This design was run with a modified .lib file in place of the original IHP SG13G2 PDK's. Gate delays, capacitances and power were changed (see the excerpt below), so these are not the results of the original IHP SG13G2. The PDK's .lef, .gds and wire RC files are unchanged.

$ cat src/rtl/usb_fifo_byte_reader_pkg.sv
// Shared constants for the USB capture-FIFO byte reader: register map,
// control bit positions, the empty-buffer filler byte and the status byte layout.
package usb_fifo_byte_reader_pkg;

  localparam int         BYTECNT_SIZE    = 7;
  localparam logic [7:0] FIFO_ADDR       = 8'd3;
  localparam logic [7:0] CTRL_ADDR       = 8'd4;
  localparam int         CTRL_ENABLE_BIT = 0;
  localparam int         CTRL_FLUSH_BIT  = 1;
  localparam logic [7:0] UNDERFLOW_FILL  = 8'hEE;

  function automatic logic [7:0] status_byte(input logic uf, input logic [1:0] cnt,
                                             input logic en);
    return {4'b0000, uf, cnt, en};
  endfunction

endpackage

$ cat src/rtl/usb_fifo_byte_reader_prefetch_buf.sv
// Two-entry 32-bit prefetch ring. Push and pop in the same cycle keep word order;
// a pop against an empty ring is reported and otherwise ignored.
module usb_fifo_byte_reader_prefetch_buf
  import usb_fifo_byte_reader_pkg::*;
(
  input  logic        clk,
  input  logic        reset,
  input  logic        flush,
  input  logic        push,
  input  logic [31:0] push_data,
  input  logic        pop,
  output logic [31:0] head,
  output logic [1:0]  count,
  output logic        pop_empty
);

  logic [31:0] mem [2];
  logic        head_ptr;
  logic        tail_ptr;
  logic        pop_ok;

  assign pop_ok    = pop & (count != 2'd0);
  assign pop_empty = pop & (count == 2'd0);
  assign head      = mem[head_ptr];

  // Ring pointers and occupancy; flush and reset empty the ring in one cycle.
  always_ff @(posedge clk) begin
    if (reset | flush) begin
      head_ptr <= 1'b0;
      tail_ptr <= 1'b0;
      count    <= 2'd0;
    end else begin
      if (push) tail_ptr <= ~tail_ptr;
      else      tail_ptr <= tail_ptr;
      if (pop_ok) head_ptr <= ~head_ptr;
      else        head_ptr <= head_ptr;
      case ({push, pop_ok})
        2'b10:   count <= count + 2'd1;
        2'b01:   count <= count - 2'd1;
        default: count <= count;
      endcase
    end
  end

  // Word storage; a fill arriving during reset or flush is dropped.
  always_ff @(posedge clk) begin
    if (push & ~reset & ~flush) mem[tail_ptr] <= push_data;
  end

endmodule

$ cat src/rtl/usb_fifo_byte_reader.sv
// Byte-wide reader of the 32-bit capture FIFO for the USB register bus, with a
// two-word prefetch, bus-hold request and a control/status register.
module usb_fifo_byte_reader
  import usb_fifo_byte_reader_pkg::*;
#(
  parameter int         pBYTECNT_SIZE = BYTECNT_SIZE,
  parameter logic [7:0] pFIFO_ADDR    = FIFO_ADDR,
  parameter logic [7:0] pCTRL_ADDR    = CTRL_ADDR
) (
  input  logic                     clk_usb,
  input  logic                     reset,
  input  logic [7:0]               reg_address,
  input  logic [pBYTECNT_SIZE-1:0] reg_bytecnt,
  input  logic [7:0]               reg_datao,
  input  logic                     reg_read,
  input  logic                     reg_write,
  output logic [7:0]               reg_datai,
  output logic                     fast_fifo_read,
  output logic                     fifo_rd_en,
  input  logic [31:0]              fifo_dout,
  input  logic                     fifo_empty,
  output logic                     underflow
);

  logic        enable;
  logic        inflight;
  logic        reg_read_r;
  logic        ctrl_write;
  logic        flush;
  logic        pop;
  logic        push;
  logic        issue;
  logic        pop_empty;
  logic [31:0] head;
  logic [1:0]  count;
  logic [7:0]  head_byte;
  logic [7:0]  datai_next;
  logic        unused_bits;

  assign unused_bits = ^{reg_bytecnt[pBYTECNT_SIZE-1:2], reg_datao[7:2]};

  assign ctrl_write = reg_write & (reg_address == pCTRL_ADDR);
  assign flush      = ctrl_write & reg_datao[CTRL_FLUSH_BIT];
  // A word is consumed when the host finishes reading its last byte.
  assign pop        = reg_read_r & ~reg_read & (reg_address == pFIFO_ADDR) &
                      (reg_bytecnt[1:0] == 2'd3);
  assign push       = inflight & ~flush;
  assign issue      = enable & ~fifo_empty & ~inflight & (count < 2'd2) & ~flush & ~reset;

  assign fifo_rd_en     = issue;
  assign fast_fifo_read = enable;

  usb_fifo_byte_reader_prefetch_buf u_buf (
    .clk       (clk_usb),
    .reset     (reset),
    .flush     (flush),
    .push      (push),
    .push_data (fifo_dout),
    .pop       (pop),
    .head      (head),
    .count     (count),
    .pop_empty (pop_empty)
  );

  // Control state, read-strobe history, fetch tracking and sticky underflow.
  always_ff @(posedge clk_usb) begin
    if (reset) begin
      enable     <= 1'b0;
      inflight   <= 1'b0;
      reg_read_r <= 1'b0;
      underflow  <= 1'b0;
    end else begin
      reg_read_r <= reg_read;
      inflight   <= issue;
      if (ctrl_write) enable <= reg_datao[CTRL_ENABLE_BIT];
      else            enable <= enable;
      if (flush)          underflow <= 1'b0;
      else if (pop_empty) underflow <= 1'b1;
      else                underflow <= underflow;
    end
  end

  // Read-data mux: head-word byte lane, status byte, or zero.
  always_comb begin
    head_byte  = 8'h00;
    datai_next = 8'h00;
    case (reg_bytecnt[1:0])
      2'd0:    head_byte = head[7:0];
      2'd1:    head_byte = head[15:8];
      2'd2:    head_byte = head[23:16];
      default: head_byte = head[31:24];
    endcase
    if (reg_address == pFIFO_ADDR) begin
      if (count == 2'd0) datai_next = UNDERFLOW_FILL;
      else               datai_next = head_byte;
    end else if (reg_address == pCTRL_ADDR) begin
      datai_next = status_byte(underflow, count, enable);
    end else begin
      datai_next = 8'h00;
    end
  end

  // Registered read data for the front end's one-clock read contract.
  always_ff @(posedge clk_usb) begin
    if (reset) reg_datai <= 8'h00;
    else       reg_datai <= datai_next;
  end

endmodule

$ cat config.mk
export PLATFORM = ihp-sg13g2
export DESIGN_NAME = usb_fifo_byte_reader
export DESIGN_NICKNAME = d
export VERILOG_FILES = /design/src/rtl/usb_fifo_byte_reader_pkg.sv /design/src/rtl/usb_fifo_byte_reader_prefetch_buf.sv /design/src/rtl/usb_fifo_byte_reader.sv
export SDC_FILE = /design/constraint.sdc
export NUM_CORES = 1
export LEC_CHECK = 0
export ABC_AREA = 1
export BUFFER_PORTS_ARGS = -buffer_cell sg13g2_buf_2
export CAP_MARGIN = 20
export CORE_MARGIN = 20
export CORE_UTILIZATION = 45
export DETAILED_ROUTE_END_ITERATION = 16
export LIB_FILES = /design/modified/sg13g2_stdcell_typ_1p20V_25C.lib
export PLACE_DENSITY = 0.67
export RECOVER_POWER = 50
export SLEW_MARGIN = 20
export SYNTH_ARGS = -nofsm -noshare
export SYNTH_HDL_FRONTEND = slang
export SYNTH_SLANG_ARGS = --single-unit
$ cat constraint.sdc
create_clock -name clk_usb -period 0.8 [get_ports clk_usb]
set_input_delay 0.08 -clock clk_usb [delete_from_list [all_inputs] [get_ports clk_usb]]
set_output_delay 0.08 -clock clk_usb [all_outputs]
set_load 0.02 [all_outputs]
$ cat ihp-sg13g2_excerpts/config.mk
# Excerpt of ihp-sg13g2/config.mk
# A value set with ?= is a default, which the design's own settings replace.
export DONT_USE_CELLS += \
sg13g2_lgcp_1 \
sg13g2_sighold \
sg13g2_slgcp_1 \
sg13g2_dfrbp_2
export IO_PLACER_V ?= Metal2
export IO_PLACER_H ?= Metal3
export CORE_MARGIN ?= 17.5
export PLACE_DENSITY ?= 0.65
export MIN_ROUTING_LAYER    ?= Metal2
export MAX_ROUTING_LAYER    ?= Metal5
$ cat ihp-sg13g2_excerpts/tech.lef
# Excerpt of ihp-sg13g2/lef/sg13g2_tech.lef
LAYER Metal1
  TYPE ROUTING ;
  DIRECTION HORIZONTAL ;
  PITCH 0.42 ;
  WIDTH 0.16 ;
END Metal1
LAYER Metal2
  TYPE ROUTING ;
  DIRECTION VERTICAL ;
  PITCH 0.48 ;
  WIDTH 0.20 ;
END Metal2
LAYER Metal3
  TYPE ROUTING ;
  DIRECTION HORIZONTAL ;
  PITCH 0.42 ;
  WIDTH 0.20 ;
END Metal3
LAYER Metal4
  TYPE ROUTING ;
  DIRECTION VERTICAL ;
  PITCH 0.48 ;
  WIDTH 0.20 ;
END Metal4
LAYER Metal5
  TYPE ROUTING ;
  DIRECTION HORIZONTAL ;
  PITCH 0.42 ;
  WIDTH 0.20 ;
END Metal5
# Excerpt of ihp-sg13g2/lef/sg13g2_stdcell.lef
SITE CoreSite
  CLASS CORE ;
  SIZE 0.48 BY 3.78 ;
END CoreSite
$ cat ihp-sg13g2_excerpts/setRC.tcl
# Excerpt of ihp-sg13g2/setRC.tcl
# Resistance in kohm and capacitance in pF, per um of wire. Final timing uses extracted values instead.
set_layer_rc -layer Metal2 -resistance 2.53519E-03 -capacitance 1.69121E-04
set_layer_rc -layer Metal3 -resistance 1.54329E-03 -capacitance 1.82832E-04
set_layer_rc -layer Metal4 -resistance 6.31424E-04 -capacitance 1.66454E-04
set_layer_rc -layer Metal5 -resistance 6.84051E-04 -capacitance 8.57431E-05
set_wire_rc -signal -resistance 2.07259E-03 -capacitance 1.73072E-04
set_wire_rc -clock -resistance 2.48603E-03 -capacitance 1.44812E-04
$ cat ihp-sg13g2_excerpts/modified/cells.lib
/* modified .lib (not the original values) */
/* An excerpt, not the whole library; the values are the modified ones that the flow read. It holds,
   for a selection of cell families, the type with the most total area after synthesis of run 1. It
   also covers part of the worst setup path after layout of run 1. Delay tables are given for some
   arcs of that path, cut to the rows and columns near its slews and loads. Further tables are
   examples, with their first few index points only. Everything else is left out. */
/* /design/modified/sg13g2_stdcell_typ_1p20V_25C.lib (modified) */
library (sg13g2_stdcell_typ_1p20V_25C) {
  delay_model : table_lookup;
  capacitive_load_unit (1,pf);
  leakage_power_unit : "1pW";
  time_unit : "1ns";
  voltage_unit : "1V";
  nom_voltage : 1.2;
  power_lut_template (POWER_7x7ds1) {
    variable_1 : input_transition_time;
    variable_2 : total_output_net_capacitance;
  }
  lu_table_template (TIMING_DELAY_7x7ds1) {
    variable_1 : input_net_transition;
    variable_2 : total_output_net_capacitance;
  }
  power_lut_template (passive_POWER_7x1ds1) {
    variable_1 : input_transition_time;
  }
  cell (sg13g2_a21oi_1) {
    area : 9.072;
    cell_leakage_power : 209.493;
    pin (Y) {
      direction : "output";
      function : "!((A1*A2)+B1)";
      timing () {
        related_pin : "A1";
        timing_sense : negative_unate;
        timing_type : combinational;
        cell_rise (TIMING_DELAY_7x7ds1) {
          index_1 ("0.0186, 0.0966, 0.174");
          index_2 ("0.001, 0.0234");
          values ( \
            "0.0314298, 0.119731", \
            "0.048674, 0.141479", \
            "0.0581135, 0.159763" \
          );
        }
      }
    }
    pin (A1) {
      direction : "input";
      capacitance : 0.00283308;
      rise_capacitance : 0.00280676;
      fall_capacitance : 0.0028594;
    }
    pin (A2) {
      direction : "input";
      capacitance : 0.00286652;
      rise_capacitance : 0.00291007;
      fall_capacitance : 0.00282297;
    }
    pin (B1) {
      direction : "input";
      capacitance : 0.00270559;
      rise_capacitance : 0.00277187;
      fall_capacitance : 0.00263932;
    }
  }
  cell (sg13g2_and3_1) {
    area : 12.7008;
    cell_leakage_power : 274.258;
    pin (X) {
      direction : "output";
      function : "(A*B*C)";
      timing () {
        related_pin : "A";
        timing_sense : positive_unate;
        timing_type : combinational;
        cell_rise (TIMING_DELAY_7x7ds1) {
          index_1 ("0.0186, 0.0966");
          index_2 ("0.001, 0.0234, 0.039");
          values ( \
            "0.0755163, 0.139027, 0.175956", \
            "0.102228, 0.166167, 0.203338" \
          );
        }
      }
    }
    pin (A) {
      direction : "input";
      capacitance : 0.00207929;
      rise_capacitance : 0.00207345;
      fall_capacitance : 0.00208512;
    }
    pin (B) {
      direction : "input";
      capacitance : 0.00206182;
      rise_capacitance : 0.00209635;
      fall_capacitance : 0.00202728;
    }
    pin (C) {
      direction : "input";
      capacitance : 0.00206843;
      rise_capacitance : 0.00211282;
      fall_capacitance : 0.00202405;
    }
  }
  cell (sg13g2_buf_16) {
    area : 45.36;
    cell_leakage_power : 1523.93;
    pin (X) {
      direction : "output";
      function : "A";
    }
    pin (A) {
      direction : "input";
      capacitance : 0.0168794;
      rise_capacitance : 0.0171624;
      fall_capacitance : 0.0165964;
    }
  }
  cell (sg13g2_buf_2) {
    area : 9.072;
    pin (X) {
      direction : "output";
      function : "A";
      timing () {
        related_pin : "A";
        timing_sense : positive_unate;
        timing_type : combinational;
        cell_rise (TIMING_DELAY_7x7ds1) {
          index_1 ("0.0186, 0.0966");
          index_2 ("0.001, 0.0468");
          values ( \
            "0.0599931, 0.135036", \
            "0.100054, 0.176254" \
          );
        }
      }
    }
    pin (A) {
      direction : "input";
      capacitance : 0.00259307;
      rise_capacitance : 0.00263637;
      fall_capacitance : 0.00254976;
    }
  }
  cell (sg13g2_dfrbpq_1) {
    area : 48.9888;
    cell_leakage_power : 505.411;
    pin (Q) {
      direction : "output";
      function : "IQ";
    }
    pin (CLK) {
      direction : "input";
      capacitance : 0.00321283;
      rise_capacitance : 0.00344445;
      fall_capacitance : 0.00294261;
      internal_power () {
        rise_power (passive_POWER_7x1ds1) {
          index_1 ("0.0186, 0.0966");
          values ( \
            "0.012041, 0.0116199" \
          );
        }
      }
    }
    pin (D) {
      direction : "input";
      capacitance : 0.00164676;
      rise_capacitance : 0.00163505;
      fall_capacitance : 0.00165848;
    }
    pin (RESET_B) {
      direction : "input";
      capacitance : 0.00590053;
      rise_capacitance : 0.00591204;
      fall_capacitance : 0.00589092;
    }
    ff (IQ,IQN) {
      clear : "RESET_B'";
      clocked_on : "CLK";
      next_state : "D";
    }
  }
  cell (sg13g2_dfrbpq_2) {
    area : 50.8032;
    pin (Q) {
      direction : "output";
      function : "IQ";
      timing () {
        related_pin : "CLK";
        timing_sense : non_unate;
        timing_type : rising_edge;
        cell_fall (TIMING_DELAY_7x7ds1) {
          index_1 ("0.0186, 0.0966, 0.174");
          index_2 ("0.001, 0.0468");
          values ( \
            "0.138441, 0.19021", \
            "0.16963, 0.221339", \
            "0.190641, 0.242347" \
          );
        }
      }
    }
    pin (CLK) {
      direction : "input";
      capacitance : 0.00322371;
      rise_capacitance : 0.00345572;
      fall_capacitance : 0.00295302;
    }
    pin (D) {
      direction : "input";
      capacitance : 0.001651;
      rise_capacitance : 0.00163946;
      fall_capacitance : 0.00166256;
    }
    pin (RESET_B) {
      direction : "input";
      capacitance : 0.00595164;
      rise_capacitance : 0.00596365;
      fall_capacitance : 0.00594162;
    }
    ff (IQ,IQN) {
      clear : "RESET_B'";
      clocked_on : "CLK";
      next_state : "D";
    }
  }
  cell (sg13g2_inv_1) {
    area : 5.4432;
    cell_leakage_power : 56.0728;
    pin (Y) {
      direction : "output";
      function : "!(A)";
    }
    pin (A) {
      direction : "input";
      capacitance : 0.00223661;
      rise_capacitance : 0.00227698;
      fall_capacitance : 0.00219625;
    }
  }
  cell (sg13g2_inv_2) {
    area : 7.2576;
    pin (Y) {
      direction : "output";
      function : "!(A)";
      timing () {
        related_pin : "A";
        timing_sense : negative_unate;
        timing_type : combinational;
        cell_rise (TIMING_DELAY_7x7ds1) {
          index_1 ("0.0186, 0.0966");
          index_2 ("0.001, 0.0468");
          values ( \
            "0.0151995, 0.0716568", \
            "0.028614, 0.107709" \
          );
        }
      }
    }
    pin (A) {
      direction : "input";
      capacitance : 0.00442641;
      rise_capacitance : 0.00450559;
      fall_capacitance : 0.00434721;
    }
  }
  cell (sg13g2_nand2_1) {
    area : 7.2576;
    cell_leakage_power : 72.3086;
    pin (Y) {
      direction : "output";
      function : "!(A*B)";
      internal_power () {
        related_pin : "B";
        rise_power (POWER_7x7ds1) {
          index_1 ("0.0186, 0.0966, 0.174");
          index_2 ("0.001, 0.0234, 0.039");
          values ( \
            "0.00122762, 0.00132047, 0.00130493", \
            "0.00113161, 0.0012348, 0.00123807", \
            "0.00120483, 0.00119599, 0.00121934" \
          );
        }
      }
    }
    pin (A) {
      direction : "input";
      capacitance : 0.00259734;
      rise_capacitance : 0.00263488;
      fall_capacitance : 0.0025598;
    }
    pin (B) {
      direction : "input";
      capacitance : 0.00268031;
      rise_capacitance : 0.00278643;
      fall_capacitance : 0.00257418;
    }
  }
  cell (sg13g2_nand3_1) {
    area : 9.072;
    pin (Y) {
      direction : "output";
      function : "!(A*B*C)";
      timing () {
        related_pin : "B";
        timing_sense : negative_unate;
        timing_type : combinational;
        cell_fall (TIMING_DELAY_7x7ds1) {
          index_1 ("0.0186, 0.0966");
          index_2 ("0.001, 0.0234");
          values ( \
            "0.039453, 0.139596", \
            "0.0586827, 0.165068" \
          );
        }
      }
    }
    pin (A) {
      direction : "input";
      capacitance : 0.00259179;
      rise_capacitance : 0.00262417;
      fall_capacitance : 0.00255942;
    }
    pin (B) {
      direction : "input";
      capacitance : 0.00270854;
      rise_capacitance : 0.00280342;
      fall_capacitance : 0.00261366;
    }
    pin (C) {
      direction : "input";
      capacitance : 0.00268125;
      rise_capacitance : 0.00279023;
      fall_capacitance : 0.00257228;
    }
  }
  cell (sg13g2_nor2_1) {
    area : 7.2576;
    cell_leakage_power : 137.653;
    pin (Y) {
      direction : "output";
      function : "!(A+B)";
    }
    pin (A) {
      direction : "input";
      capacitance : 0.0026758;
      rise_capacitance : 0.00265072;
      fall_capacitance : 0.00270088;
    }
    pin (B) {
      direction : "input";
      capacitance : 0.00256877;
      rise_capacitance : 0.00263364;
      fall_capacitance : 0.0025039;
    }
  }
  cell (sg13g2_nor3_2) {
    area : 16.3296;
    pin (Y) {
      direction : "output";
      function : "!(A+B+C)";
      timing () {
        related_pin : "A";
        timing_sense : negative_unate;
        timing_type : combinational;
        cell_rise (TIMING_DELAY_7x7ds1) {
          index_1 ("0.0186, 0.0966");
          index_2 ("0.001, 0.0468, 0.078");
          values ( \
            "0.0502707, 0.197649, 0.296517", \
            "0.0683211, 0.217347, 0.316572" \
          );
        }
      }
    }
    pin (A) {
      direction : "input";
      capacitance : 0.00506853;
      rise_capacitance : 0.00501064;
      fall_capacitance : 0.00512641;
    }
    pin (B) {
      direction : "input";
      capacitance : 0.00506158;
      rise_capacitance : 0.00506013;
      fall_capacitance : 0.00506303;
    }
    pin (C) {
      direction : "input";
      capacitance : 0.00490323;
      rise_capacitance : 0.00505397;
      fall_capacitance : 0.00475248;
    }
  }
  cell (sg13g2_o21ai_1) {
    area : 9.072;
    cell_leakage_power : 155.767;
    pin (Y) {
      direction : "output";
      function : "!((A1+A2)*B1)";
      timing () {
        related_pin : "A1";
        timing_sense : negative_unate;
        timing_type : combinational;
        cell_rise (TIMING_DELAY_7x7ds1) {
          index_1 ("0.0186, 0.0966, 0.174");
          index_2 ("0.001, 0.0234");
          values ( \
            "0.0487943, 0.163248", \
            "0.0696043, 0.186903", \
            "0.0831353, 0.207148" \
          );
        }
      }
      internal_power () {
        related_pin : "B1";
        rise_power (POWER_7x7ds1) {
          index_1 ("0.0186, 0.0966");
          index_2 ("0.001, 0.0234, 0.039");
          values ( \
            "0.00165709, 0.00215961, 0.00215215", \
            "0.00150703, 0.00192866, 0.00196679" \
          );
        }
      }
    }
    pin (A1) {
      direction : "input";
      capacitance : 0.00259609;
      rise_capacitance : 0.00266742;
      fall_capacitance : 0.00252477;
    }
    pin (A2) {
      direction : "input";
      capacitance : 0.00257226;
      rise_capacitance : 0.00271621;
      fall_capacitance : 0.00242832;
    }
    pin (B1) {
      direction : "input";
      capacitance : 0.00247142;
      rise_capacitance : 0.00254071;
      fall_capacitance : 0.00240212;
    }
  }
  cell (sg13g2_tiehi) {
    area : 7.2576;
    cell_leakage_power : 60.9694;
    pin (L_HI) {
      direction : "output";
      function : "1";
    }
  }
  cell (sg13g2_xor2_1) {
    area : 14.5152;
    cell_leakage_power : 349.304;
    pin (X) {
      direction : "output";
      function : "(A^B)";
      timing () {
        related_pin : "A";
        timing_sense : non_unate;
        timing_type : combinational;
        cell_rise (TIMING_DELAY_7x7ds1) {
          index_1 ("0.0186, 0.0966, 0.174");
          index_2 ("0.001, 0.0234");
          values ( \
            "0.0475682, 0.15444", \
            "0.0707451, 0.181251", \
            "0.0849285, 0.20382" \
          );
        }
      }
    }
    pin (A) {
      direction : "input";
      capacitance : 0.00448131;
      rise_capacitance : 0.00453465;
      fall_capacitance : 0.00442797;
    }
    pin (B) {
      direction : "input";
      capacitance : 0.00400578;
      rise_capacitance : 0.00406908;
      fall_capacitance : 0.00394247;
    }
  }
}
The following results are with the modified .lib, not the original.
# The excerpt's cells in the synthesized netlist of run 1
[synth_cell_usage]
columns = ["cell", "count", "total_area_um2"]
rows = [
  ["dfrbpq_1", 81, 3968.1],
  ["o21ai_1", 75, 680.4],
  ["nand2_1", 76, 551.6],
  ["buf_16", 8, 362.9],
  ["inv_1", 53, 288.5],
  ["a21oi_1", 17, 154.2],
  ["nand3_1", 12, 108.9],
  ["nor2_1", 14, 101.6],
  ["and3_1", 2, 25.4],
  ["nor3_2", 1, 16.3],
  ["xor2_1", 1, 14.5],
  ["tiehi", 1, 7.3],
  ["other types (12)", 73, 868.6],
  ["all cells", 414, 7148.3],
]

# Worst setup path after layout of run 1, arc by arc
# With extracted wires. A load is pins plus wire; the timer also models wire resistance, so a delay can differ from the table's value at that load.
[layout_launch]
path_type = "reg2out"
launch_clock_arrival_ns = 0.3593
[layout_arcs]
columns = ["cell", "arc", "edges", "wire_delay_in_ns", "input_transition_ns", "load_pF", "cell_delay_ns"]
rows = [
  ["dfrbpq_2", "CLK to Q", "rise to fall", 0.0000, 0.0388, 0.0087, 0.1552],
  ["inv_2", "A to Y", "fall to rise", 0.0001, 0.0228, 0.0051, 0.0210],
  ["nand3_1", "B to Y", "rise to fall", 0.0000, 0.0156, 0.0105, 0.0810],
  ["nor3_2", "A to Y", "fall to rise", 0.0001, 0.0784, 0.0043, 0.0747],
  ["buf_2", "A to X", "rise to rise", 0.0000, 0.0586, 0.0248, 0.1195],
]
[layout_capture]
arrival_time_ns = 0.8114
required_time_ns = 0.7200
slack_ns = -0.0914

The following results are with the modified .lib, not the original.
==> results of run 1 <==
registers in the layout, summed over array words and instances (netlist names), named ones only:
register / count
u_buf.head_ptr: 1
underflow: 1
inflight: 1
reg_read_r: 1
u_buf.tail_ptr: 1
u_buf.count: 2
fast_fifo_read: 1
reg_datai: 8
u_buf.mem: 64
worst register-to-register path, stage by stage, from the launching register on:
cell      delay (ns)
dfrbpq_2        0.16
buf_1           0.12
nor2_1          0.05
inv_1           0.03
nand4_1         0.10
buf_1           0.10
nand3_1         0.05
nand3_1         0.07
a21oi_1         0.06
logic make-up after synthesis:
group | Yosys count | synth area share, %
AND/OR/NAND/NOR | 145 | 17.1
AO/OA/AOI/OAI | 114 | 15.5
buffers and inverters | 72 | 11.6
XOR/XNOR | 1 | 0.203
other | 1 | 0.102
flip-flops | 81 | 55.5
metrics by stage:
step           setup slack [ns]  total power [mW]  instance area (sq um)  TNS [ns]  std cells
2_1_floorplan            0.0218              6.22                   7730         0        494
3_3_place_gp            -0.0531              6.37                   8520     -2.38        594
3_5_place_dp             -0.102              6.37                   8520     -4.17        594
4_1_cts                  -0.106              9.84                   9840    -0.165        671
5_1_grt                  -0.157              10.1                  10100     -1.41        678
6_report                -0.0914              9.80                  10100    -0.178        678
area by class of cell:
type | instances | area, sq um | share of cell area [%]
tie cells | 81 | 588 | 5.83
multi-input cells | 260 | 2350 | 23.3
flip-flops and latches | 81 | 3970 | 39.4
clock buffers | 32 | 610 | 6.05
repair buffers | 171 | 2260 | 22.4
inverters | 53 | 296 | 2.94
final timing paths:
kind	endpoint	cells past startpoint
min	underflow	6
max reg2reg	u_buf.count[1]	8
min reg2reg	u_buf.mem[0][7]	2
max	fifo_rd_en	4
metal layers:
layer	part of all wire (%)	wire, um	GRT usage (%)
Metal3	42	5700	10.3
Metal2	54	7340	17.2
Metal5	0	0	0
Metal4	3.2	437	0.114
cell usage in the layout, fill, tap and decap left out, drive strengths merged:
cell type,netlist,routed
buf,19,162
nand2,99,99
tiehi,1,81
dfrbpq,81,81
o21ai,75,75
inv,53,53
dlygate4sd3,0,41
a21oi,17,17
nor2,16,16
nand3,12,12
a22oi,12,12
a221oi,7,7
nor3,6,6
nand4,5,5
nor2b,4,4
a21o,3,3
and3,2,2
nand2b,1,1
xor2,1,1
report_power, final:
group | internal (mW) | switching, mW
sequential | 6.02 | 0.0148
clock | 2.18 | 1.19
combinational | 0.217 | 0.181
total | 8.41 | 1.38
timing repair:
action / CTS / global route
hold endpoints to repair: 74 / 1
setup buffers: 5 / 7
pin swaps: 3 / 3
resized for setup: 7 / 22
setup endpoints to repair: 1 / 38
gates cloned: 0 / 0
==> results.txt, run 1 <==
The cell type of the slowest stage on the worst timing path is dfrbpq_2. The final worst slack came out at -0.0914 ns. Summed over all cells, the static leakage comes to 416 nW.

The worst setup slack for register-to-register paths came out at -0.04 ns. No sink is reached through more buffers than the 2 on the longest clock path. The number of filler instances in the final layout is 769. Summed over all layers, the routed wires come to 13.5 mm. The die covers 0.0276 sq mm. The flow ran to the end, but the final reports show violations. The critical path capture point type is a primary output. The checks that failed: negative hold slack, max-fanout violations, negative setup slack. The layout net count is 725. The number of vias per cell came out at 4.95. For this block, the initial DRC count from the detailed router was 150. The total global routing overflow is 0. In the post-synthesis netlist, the cell with the most instances is dfrbpq_1. The worst slack on hold paths came out at -0.0368 ns.

The biggest cell delay along the critical path is 0.16 ns. In this run the worst setup path begins at u_buf.count[1]. After detailed routing, the number of remaining DRC violations is 0. The cell sitting at the root of the clock tree is a buf_4. The number of buffers created by CTS is 17. The quantity of I/O buffers inserted on ports is 59. The number of max-cap violations is 0. The layout overhead on the synthesized area is 40.9%. The post-DP HPWL is 10.1 mm.

The transition time at the pin with the least slew margin is 0.205 ns. The pin count of the biggest net entering global routing came out at 17. In this run the number of H-tree levels came out at 4. The number of buffers and inverters on the critical path is 2. The register bit total from synthesis came out at 81. The number of slew-limit violations in the final report is 0. At the worst endpoint, the required time is 0.72 ns.

The count of warnings emitted by yosys is 1. The number of unique standard cell types used by synthesis came out at 24. Buffers inserted to repair hold after CTS numbered 41. The overall routing resource usage is 6.71%.

The setup-violating endpoint count in the final report came out at 6. The first detailed-routing pass took 4 iterations. In this run the worst path has a maximum fanout of 2. 0 antenna diodes ended up in the layout. For the worst setup path, the data arrival time is 0.81 ns. The initial antenna violation count was 0. The final period utilization came out at 111%.

The synthesized area is 0.00715 sq mm. The number of tap cells inserted is 0. Setup repair after global routing could not meet its margin everywhere.

The worst setup path is launched from a register. The initial standard-cell utilization of the core came out at 47.0%. The primary flip-flop cell chosen by synthesis mapping is dfrbpq_1. For the final database, setup skew stands at 0.00525 ns. The number of cells produced by synthesis came out at 414.

The final period demand of the worst path is 0.891 ns. The horizontal extent of the die came out at 166 um. The detail-routed net length per standard cell is 19.9 um. Of the synthesized area, sequential elements account for 55.5%. The source of the worst register-to-register timing path is u_buf.count[1]. The CTS tree is built. The via count of the first global-routing pass was 3,479.

By area the synthesized netlist is led by dfrbpq_1 (56%), o21ai_1 (9.5%), nand2_1 (7.7%). The worst-case IR drop observed on VDD is 22.4 mV. The wire length of the first global-routing pass came out at 21.3 mm.

The placeable core region came out at 0.0152 sq mm. Cells fill 66.2% of the core in the end. The hold path startpoint is reg_read. The upper clock frequency limit is 1120 MHz. After clock tree synthesis, the clock-pin slew on the worst setup and hold paths is 0.04 ns. The total via count in the routed design came out at 3,357.

The residual antenna-violating net count after detailed routing is 0. Summed over all instances, the cell type with the most area after synthesis is dfrbpq_1. The power density normalized to cell area came out at 972 mW/mm^2. Of the post-synthesis cell area, the dominant cell type holds 55.5%.

The mean area per synthesized cell is 17.3 sq um. The proportion of layout cells with a drive suffix above 1 is 22.3%. The cell row count came out at 32. The total count of hold-check failures in the final report came out at 1. The die extent in y came out at 166 um. Walking the worst path, the cells encountered are inv_2 > nand3_1 > nor3_2 > buf_2. The number of max-fanout violations in the final report came out at 1.

The worst-case headroom to the max-slew limit is 91.8%. The placer's final routability congestion estimate is 0.545. The worst setup path is of the register to primary output kind. At the later pin of the worst-skew pair, clock insertion delay measures 0.36 ns. The total number of clock tree sinks came out at 81.

By count the netlist is led by dfrbpq_1 (81), nand2_1 (76), o21ai_1 (75). The category of cells accounting for the largest share of critical-path delay is flip-flops. The min-delay analysis places its worst path in the category primary input to register. For this design the top-level I/O count stands at 71.
(Power assumes the default switching activity.)
==> run 2: changes to the inputs <==
Settings changed: SKIP_LAST_GASP from default to 1.
The following results are with the modified .lib, not the original.
==> run 2 against run 1 <==
Compared with the run above:
- the run still ends with negative hold slack, max-fanout violations, negative setup slack unresolved
- sequential power about the same
- non-clock buffer count unchanged
- total power about the same
- sequential cell count unchanged
- clock power about the same
- critical path depth unchanged
- largest power group unchanged
==> results.txt, run 2 (synthesized netlist as in run 1, its figures left out) <==
The flow ran to the end, but the final reports show violations. The checks that failed: negative hold slack, max-fanout violations, negative setup slack. The worst IR drop on VDD came to 22.4 mV (-0.12%).

The transition time at the pin with the least slew margin is 0.199 ns (-0.00580 ns). The proportion of layout cells with a drive suffix above 1 is 21.8% (-0.44 points). The worst slack on hold paths is -0.0338 ns (+0.00297 ns). The area taken by flip-flops and latches is 0.00397 sq mm (unchanged).

The number of vias per cell came out at 4.99 (+0.69%). The number of buffers created by CTS is 17 (unchanged). The number of slew-limit violations in the final report came to 0 (unchanged).

The total via count in the routed design came out at 3,380 (+0.69%). The number of flip-flops in the largest register came out at 64 (unchanged). The total count of hold-check failures in the final report is 1 (unchanged).

The setup-violating endpoint count in the final report is 42 (+36). The detail-routed net length per standard cell came to 19.9 um (about the same). The number of filler instances in the final layout is 771 (+0.26%).

The initial antenna violation count is 0 (unchanged). The type of the worst setup path is register to primary output. TritonCTS built the clock tree. The overall routing resource usage was 6.72% (+0.011 points). The library cell used most frequently in the layout, excluding fill and tap cells, is tiehi. The final non-filler cell area is 0.0101 sq mm (-0.25%). The top register by number of flip-flops is u_buf.mem. The cell row count came to 32 (unchanged). The total power is 9.79 mW (about the same).

The Metal4 layer wire length in the routed design is 532 um (+22%). The DRC violations left came out at 0 (unchanged). The biggest fanout along the worst timing path came out at 2 (unchanged). The signal on the critical path passes through inv_2 > nand3_1 > nor3_2 > buf_2. The detailed-routing wirelength on Metal2 is 7.27 mm (-0.93%). The total number of clock tree sinks came out at 81 (unchanged). The accumulated negative setup slack is -0.720 ns (-0.542 ns). The layout net count is 725 (unchanged).

The number of max-cap violations came to 0 (unchanged). The power density normalized to cell area came out at 974 mW/mm^2 (+0.19%). The logic depth of the worst register-to-register path came out at 7 (-1).

The total wirelength of the detailed-routed design came out at 13.5 mm (about the same). The largest registers in the layout are u_buf.mem: 64 flops, reg_datai: 8 flops, u_buf.count: 2 flops. The placeable core region came out at 0.0152 sq mm (unchanged).

The setup skew after layout is 0.00319 ns (-0.00205 ns). The final worst slack came to -0.0888 ns (+0.00267 ns). The tree is rooted in a buf_4. The total number of cells along the worst setup path is 4 (unchanged). The slowest stage of the critical path belongs to the cell dfrbpq_2. The area growth from synthesis to layout is 40.6%. The path class of the tightest hold or removal check is primary input to register. The number of DRC markers after the initial detailed-route iteration is 127 (-15%).

The cell leakage power was 417 nW (+0.34%). The upper clock frequency limit came out at 1130 MHz (+0.30%). Among cell families on the critical path, the largest total delay comes from simple AND/OR/NAND/NOR gates. The residual antenna-violating net count after detailed routing came to 0 (unchanged). The pre-CTS worst setup slack came out at -0.102 ns (unchanged). The horizontal extent of the die was 166 um (unchanged). The H-tree depth is 4 (unchanged).

The number of max-fanout violations in the final report is 1 (unchanged). The clock transition at the registers of the reported paths is 0.04 ns (about the same). The required arrival time at the worst endpoint is 0.72 ns (about the same). The final period demand of the worst path is 0.889 ns (-0.00267 ns). The worst-case headroom to the max-slew limit came out at 92.1% (+0.23 points).

The number of buffer and inverter stages on the critical path is 2 (unchanged). The initial standard-cell utilization of the core is 47.0% (unchanged). Setup repair after global routing could not meet its margin everywhere. The number of antenna repair diodes came out at 0 (unchanged). The overall die area came out at 0.0276 sq mm (unchanged).

The total global routing overflow is 0 (unchanged). The placer's final routability congestion estimate is 0.545 (unchanged). The final period utilization was 111% (-0.33 points). STA classifies the critical path startpoint as a register. The number of buffers added to fix hold violations after cts is 41 (unchanged). The pin count of the biggest net entering global routing came out at 17 (unchanged). The Metal3 wire length came out at 5.68 mm (-0.35%).

The multi-input gate area in the final layout came out at 0.00235 sq mm (-0.15%). The endpoint arrival time on the critical path came out at 0.81 ns (about the same). The die extent in y was 166 um (unchanged). The placed instance area is 0.00852 sq mm (unchanged). The quantity of I/O buffers inserted on ports was 59 (unchanged). The biggest cell delay along the critical path is 0.15 ns (about the same). The number of tap cells inserted came out at 0 (unchanged). The wire length of the first global-routing pass is 21.4 mm (+0.21%). The I/O pin count was 71 (unchanged). The post-DP HPWL is 10.1 mm (unchanged). The top cell types in the final layout, fill and taps aside, are tiehi (81), dfrbpq_1 (78), nand2_1 (75), o21ai_1 (75), buf_2 (55). The maximum buffer depth of the clock tree is 2 (unchanged). The number of cells on the worst hold path is 6 (unchanged). The number of iterations in the first detailed-routing pass is 4 (unchanged).

The via count of the first global-routing pass is 3,481 (+0.057%). The clock latency at the later pin of the worst-skew pair is 0.36 ns (about the same). STA classifies the critical path endpoint as a primary output.
[run 2: cell types whose count changed in the layout (fill, tap and decap cells not counted)]
| cell | delta |
|---|---|
| buf_1 | +2 |
| buf_4 | -2 |
| buf_8 | +2 |
| buf_16 | -1 |
| buf_2 | -1 |
| nand2_1 | +1 |
| nand2_2 | -1 |
[run 2: repair_timing]
action,CTS,global route
endpoints found under the setup margin,1,38
setup buffers,5,7
pin swaps,2,4
gates resized for setup,6,21
endpoints found under the hold margin,74,1
[run 2: layer usage]
layer | share of wire [%] | GRT usage, % | up-vias
Metal5 | 0 | 0 | -
Metal4 | 3.9 | 0.114 | 0
Metal3 | 42 | 10.3 | 73
Metal2 | 54 | 17.3 | 1436
Metal1 | - | - | 1871
[run 2: final timing paths]
path,startpoint,to,slack [ns]
hold / removal,reg_read,underflow,-0.03
setup / recovery,u_buf.count[1],fifo_rd_en,-0.09
hold reg to reg,u_buf.mem[0][7],u_buf.mem[0][7],0.22
setup reg to reg,inflight,u_buf.mem[0][22],-0.03
[run 2: stage by stage]
stage	std cells	util (%)
after floorplan	494	-
after global placement	594	56.0
after detailed placement	594	56.0
after CTS	671	64.7
after global routing	678	66.1
final	678	66.1
[run 2: layout make-up]
type,count,area share [%]
inverter,53,2.94
tie,81,5.85
clock buffer,32,6.07
sequential,81,39.5
multi-input combinational,260,23.4
timing repair buffer,171,22.2
[run 2: power breakdown]
| part | switching [mW] | internal [mW] |
|---|---|---|
| clock network | 1.18 | 2.18 |
| logic | 0.181 | 0.216 |
| registers | 0.0150 | 6.02 |
| total | 1.38 | 8.41 |
[run 2: worst register-to-register path, stage by stage (launching register included)]
cell and delay, ns:
dfrbpq_2 0.16, inv_4 0.02, buf_1 0.07, nor2_2 0.05
nand2_1 0.12, buf_8 0.15, buf_8 0.10, o21ai_1 0.06
==> run 3: changes to the inputs <==
Settings changed: ABC_AREA 1 to default, PLACE_DENSITY 0.67 to 0.68.
The following results are with the modified .lib, not the original.
==> run 3 against run 2 <==
Compared with the run above:
- the flow still finishes with violations (negative hold slack, max-fanout violations, negative setup slack)
- sequential cell count is the same
- die area is 4.4% lower
- sequential share of layout area is 2.4 points higher
- critical path type is now primary input to primary output
- highest routed layer unchanged
==> results.txt, run 3 <==
The total count of hold-check failures in the final report is 3 (+2). The power density normalized to cell area came out at 1040 mW/mm^2 (+6.7%). The number of buffers created by CTS is 17 (unchanged). The area growth from synthesis to layout is 40.9%. The total wirelength of the detailed-routed design is 11.1 mm (-17%). The total via count in the routed design is 2,427 (-28%).

The placer's final routability congestion estimate came out at 0.534 (-1.9%). The CTS tree is built. More flip-flops sit in one register than any other, and that register is u_buf.mem. The post-synthesis share of cell area spent on xor and xnor gates came out at 0.862% (+0.66 points).

The number of slew-limit violations in the final report was 0 (unchanged). The number of tap cells inserted came out at 0 (unchanged). The layout net count came to 535 (-26%). The register bit total from synthesis was 81 (unchanged). The synthesized area was 0.00674 sq mm (-5.8%). The library cells used most frequently in the layout, excluding fill and tap cells, are tiehi (81), dfrbpq_1 (76), mux2_1 (63). The required arrival time at the worst endpoint is 0.72 ns (about the same). The number of cells produced by synthesis is 252 (-39%). The maximum buffer depth of the clock tree came out at 2 (unchanged). The post-DP HPWL came to 8.49 mm (-16%). The worst setup slack for register-to-register paths is -0.06 ns (-0.03 ns). The mean area per synthesized cell came out at 26.7 sq um (+55%). The signal on the critical path passes through buf_2 > or4_1 > nor4_2 > a21o_2 > buf_4 > nor4_2 > buf_2. The Metal3 track demand over resource is 10.2% (-0.094 points). The number of buffer and inverter stages on the critical path is 3 (+1).

The via count of the first global-routing pass came out at 2,738 (-21%). In this run the clock root is driven by a buf_4. The combinational share of power is 4.4% (+0.3 points). The net switching power figure was 1.35 mW (-1.6%). The fraction of the mapped netlist area in simple logic gates is 6.22% (-11 points). The internal power summed over all cells came to 8.51 mW (+1.1%). Among cell families on the critical path, the largest total delay comes from simple AND/OR/NAND/NOR gates. The number of iterations in the first detailed-routing pass was 4 (unchanged). The power share of the sequential group is 61.7% (about the same). The number of vias per cell came to 4.97 (-0.24%).

The placeable core region is 0.0143 sq mm (-6.1%). The number of cells on the worst hold path came to 3 (-3). The final period utilization is 113% (+1.8 points).

The area share of the largest cell type after synthesis is 58.9% (+3.4 points). The number of DRC markers after the initial detailed-route iteration came out at 63 (-50%). The detail-routed net length per standard cell came out at 22.8 um (+15%). The I/O pin count is 71 (unchanged). The proportion of layout cells with a drive suffix above 1 is 26.4% (+4.6 points). The worst register-to-register path begins at u_buf.count[1]. After synthesis, the most frequently instantiated cells are dfrbpq_1 (81), mux2_1 (63), mux4_1 (16). Setup repair after global routing could not meet its margin everywhere. The synthesized-area fraction occupied by ao, oa, aoi and oai cells is 3.26% (-12 points). The wire length of the first global-routing pass is 17.7 mm (-17%).

The total power came out at 9.86 mW (+0.76%). By instance count, the leading cell after synthesis is dfrbpq_1. The DRC violations left is 0 (unchanged). The library cell used most frequently in the layout, excluding fill and tap cells, is tiehi. The accumulated negative setup slack is -0.328 ns (+0.392 ns).

The cell leakage power came out at 412 nW (-1.2%). The top cell type by total area after synthesis is dfrbpq_1. The initial standard-cell utilization of the core was 47.1% (+0.15 points).

The multiplexer share of the synthesized area is 26.6% (+27 points). The worst setup path is launched from a primary input. The clock transition at the registers of the reported paths came out at 0.04 ns (about the same). The number of buffers added to fix hold violations after cts came out at 37 (-9.8%). The worst-case headroom to the max-slew limit is 91.9% (-0.21 points).

The clock share of power came out at 33.9% (-0.4 points). The number of antenna repair diodes is 0 (unchanged). The quantity of I/O buffers inserted on ports came out at 59 (unchanged). The critical path is of the primary input to primary output type. The peak-usage layer in the global routing report is Metal2. The residual antenna-violating net count after detailed routing is 0 (unchanged). The Metal2 global-route usage is 14.5% (-2.8 points). The setup-violating endpoint count in the final report was 7 (-83%). The primary flip-flop cell chosen by synthesis mapping is dfrbpq_1. The number of flip-flops in the largest register is 64 (unchanged). The sequential share of the synthesized area came out at 58.9% (+3.4 points). The cell row count came out at 31 (-3.1%). The number of filler instances in the final layout came out at 644 (-16%). The count of warnings emitted by yosys is 1 (unchanged). The number of max-cap violations came out at 0 (unchanged). STA classifies the critical path endpoint as a primary output. The biggest cell delay along the critical path is 0.23 ns (+0.08 ns). The transition time at the pin with the least slew margin is 0.204 ns (+0.00531 ns).

On the critical path, the stage with the largest delay is an instance of or4_1. The number of unique standard cell types used by synthesis is 28 (+17%). The total global routing overflow came out at 0 (unchanged). The worst slack on hold paths came out at -0.112 ns (-0.0784 ns).

The core utilization of the finished layout came to 66.4% (+0.35 points). The biggest fanout along the worst timing path came out at 8 (+6). The endpoint arrival time on the critical path came to 0.82 ns (about the same).

The final period demand of the worst path came out at 0.903 ns (+0.0146 ns). The clock latency at the later pin of the worst-skew pair came out at 0.36 ns (about the same). The H-tree depth came out at 4 (unchanged). The hold-critical path endpoint is underflow. In this run the most critical hold path is launched from reset.

The switching part of the total power is 13.7% (-0.33 points). The horizontal extent of the die was 162 um (-2.2%). The main combinational cell family by area after synthesis is multiplexers. The die extent in y is 162 um (-2.2%). The pre-CTS worst setup slack came out at -0.354 ns (-0.251 ns). The final worst slack is -0.103 ns (-0.0146 ns). The worst IR drop on VDD is 25.9 mV (+15%). The upper clock frequency limit came out at 1110 MHz (-1.6%).

The class of the tightest hold or removal check is primary input to register. The global-route track usage on Metal4 is 0% (-0.11 points). The initial antenna violation count was 0 (unchanged). Ranked by total cell area, the synthesized netlist is headed by dfrbpq_1 (59%), mux2_1 (17%), mux4_1 (9.1%). The overall die area came to 0.0264 sq mm (-4.4%).

The flow ran to the end, but the final reports show violations. The pin count of the biggest net entering global routing came out at 17 (unchanged). The total number of clock tree sinks came to 81 (unchanged).

The number of max-fanout violations in the final report came out at 1 (unchanged). The largest registers in the layout are u_buf.mem: 64 flops, reg_datai: 8 flops, u_buf.count: 2 flops. The logic depth of the worst register-to-register path was 6 (-1). The overall routing resource usage is 6.06% (-0.66 points). The checks that failed: negative hold slack, max-fanout violations, negative setup slack. The setup skew after layout is 0.00596 ns (+0.00277 ns).
## run 3: final cells by class
| class | count | area (sq um) | area share [%] |
|---|---|---|---|
| clock buffers | 32 | 610 | 6.42 |
| inverters | 3 | 16.3 | 0.172 |
| multi-input cells | 151 | 2560 | 27.0 |
| flip-flops and latches | 81 | 3980 | 41.9 |
| tie cells | 81 | 588 | 6.20 |
| repair buffers | 140 | 1730 | 18.3 |
## run 3: logic make-up after synthesis
family / Yosys count
AOI/OAI and AO/OA: 22
xor gates and xnor gates: 4
and+or+nand+nor: 44
other: 1
DFF: 81
muxes: 81
buffers and inverters: 19
## run 3: per-stage QoR
step,instance area (sq um),cells,hold WS (ns)
2_1_floorplan,7420,332,0.121
3_3_place_gp,8120,414,0.225
3_5_place_dp,8120,414,0.227
4_1_cts,9500,488,-0.126
5_1_grt,9490,488,-0.133
6_report,9490,488,-0.112
## run 3: routing by layer
layer,vias up,routed length [um]
Metal5,-,0
Metal2,1031,5810
Metal1,1376,-
Metal3,20,5240
Metal4,0,81
## run 3: power by group through the flow
stage | clock network [mW] | logic [mW] | registers [mW]
2_1_floorplan | 0 | 0.197 | 6.14
3_3_place_gp | 0 | 0.309 | 6.15
3_5_place_dp | 0 | 0.313 | 6.16
4_1_cts | 3.42 | 0.426 | 6.09
5_1_grt | 3.57 | 0.466 | 6.09
6_report | 3.35 | 0.430 | 6.09
## run 3: worst max-delay path by stage
stage | start | to | depth (start not counted) | slack, ns
finish | reg_address[7] | fifo_rd_en | 7 | -0.10
floorplan | reg_address[7] | u_buf.mem[0][24] | 7 | -0.20
detailed placement | reg_address[7] | u_buf.mem[0][4] | 8 | -0.35
CTS | inflight | fifo_rd_en | 3 | -0.12
global placement | reg_address[7] | u_buf.mem[0][12] | 8 | -0.31
global route | inflight | fifo_rd_en | 3 | -0.17
## run 3: repair_timing
item | 4_1_cts | 5_1_grt
setup buffers | 6 | 1
endpoints found under the hold margin | 71 | 5
resized for setup | 20 | 6
endpoints found under the setup margin | 42 | 19
pin swaps | 5 | 4
## run 3: worst min-delay path: stages
cell and delay [ns]:
buf_1 0.06, a21o_2 0.06, a21oi_1 0.02
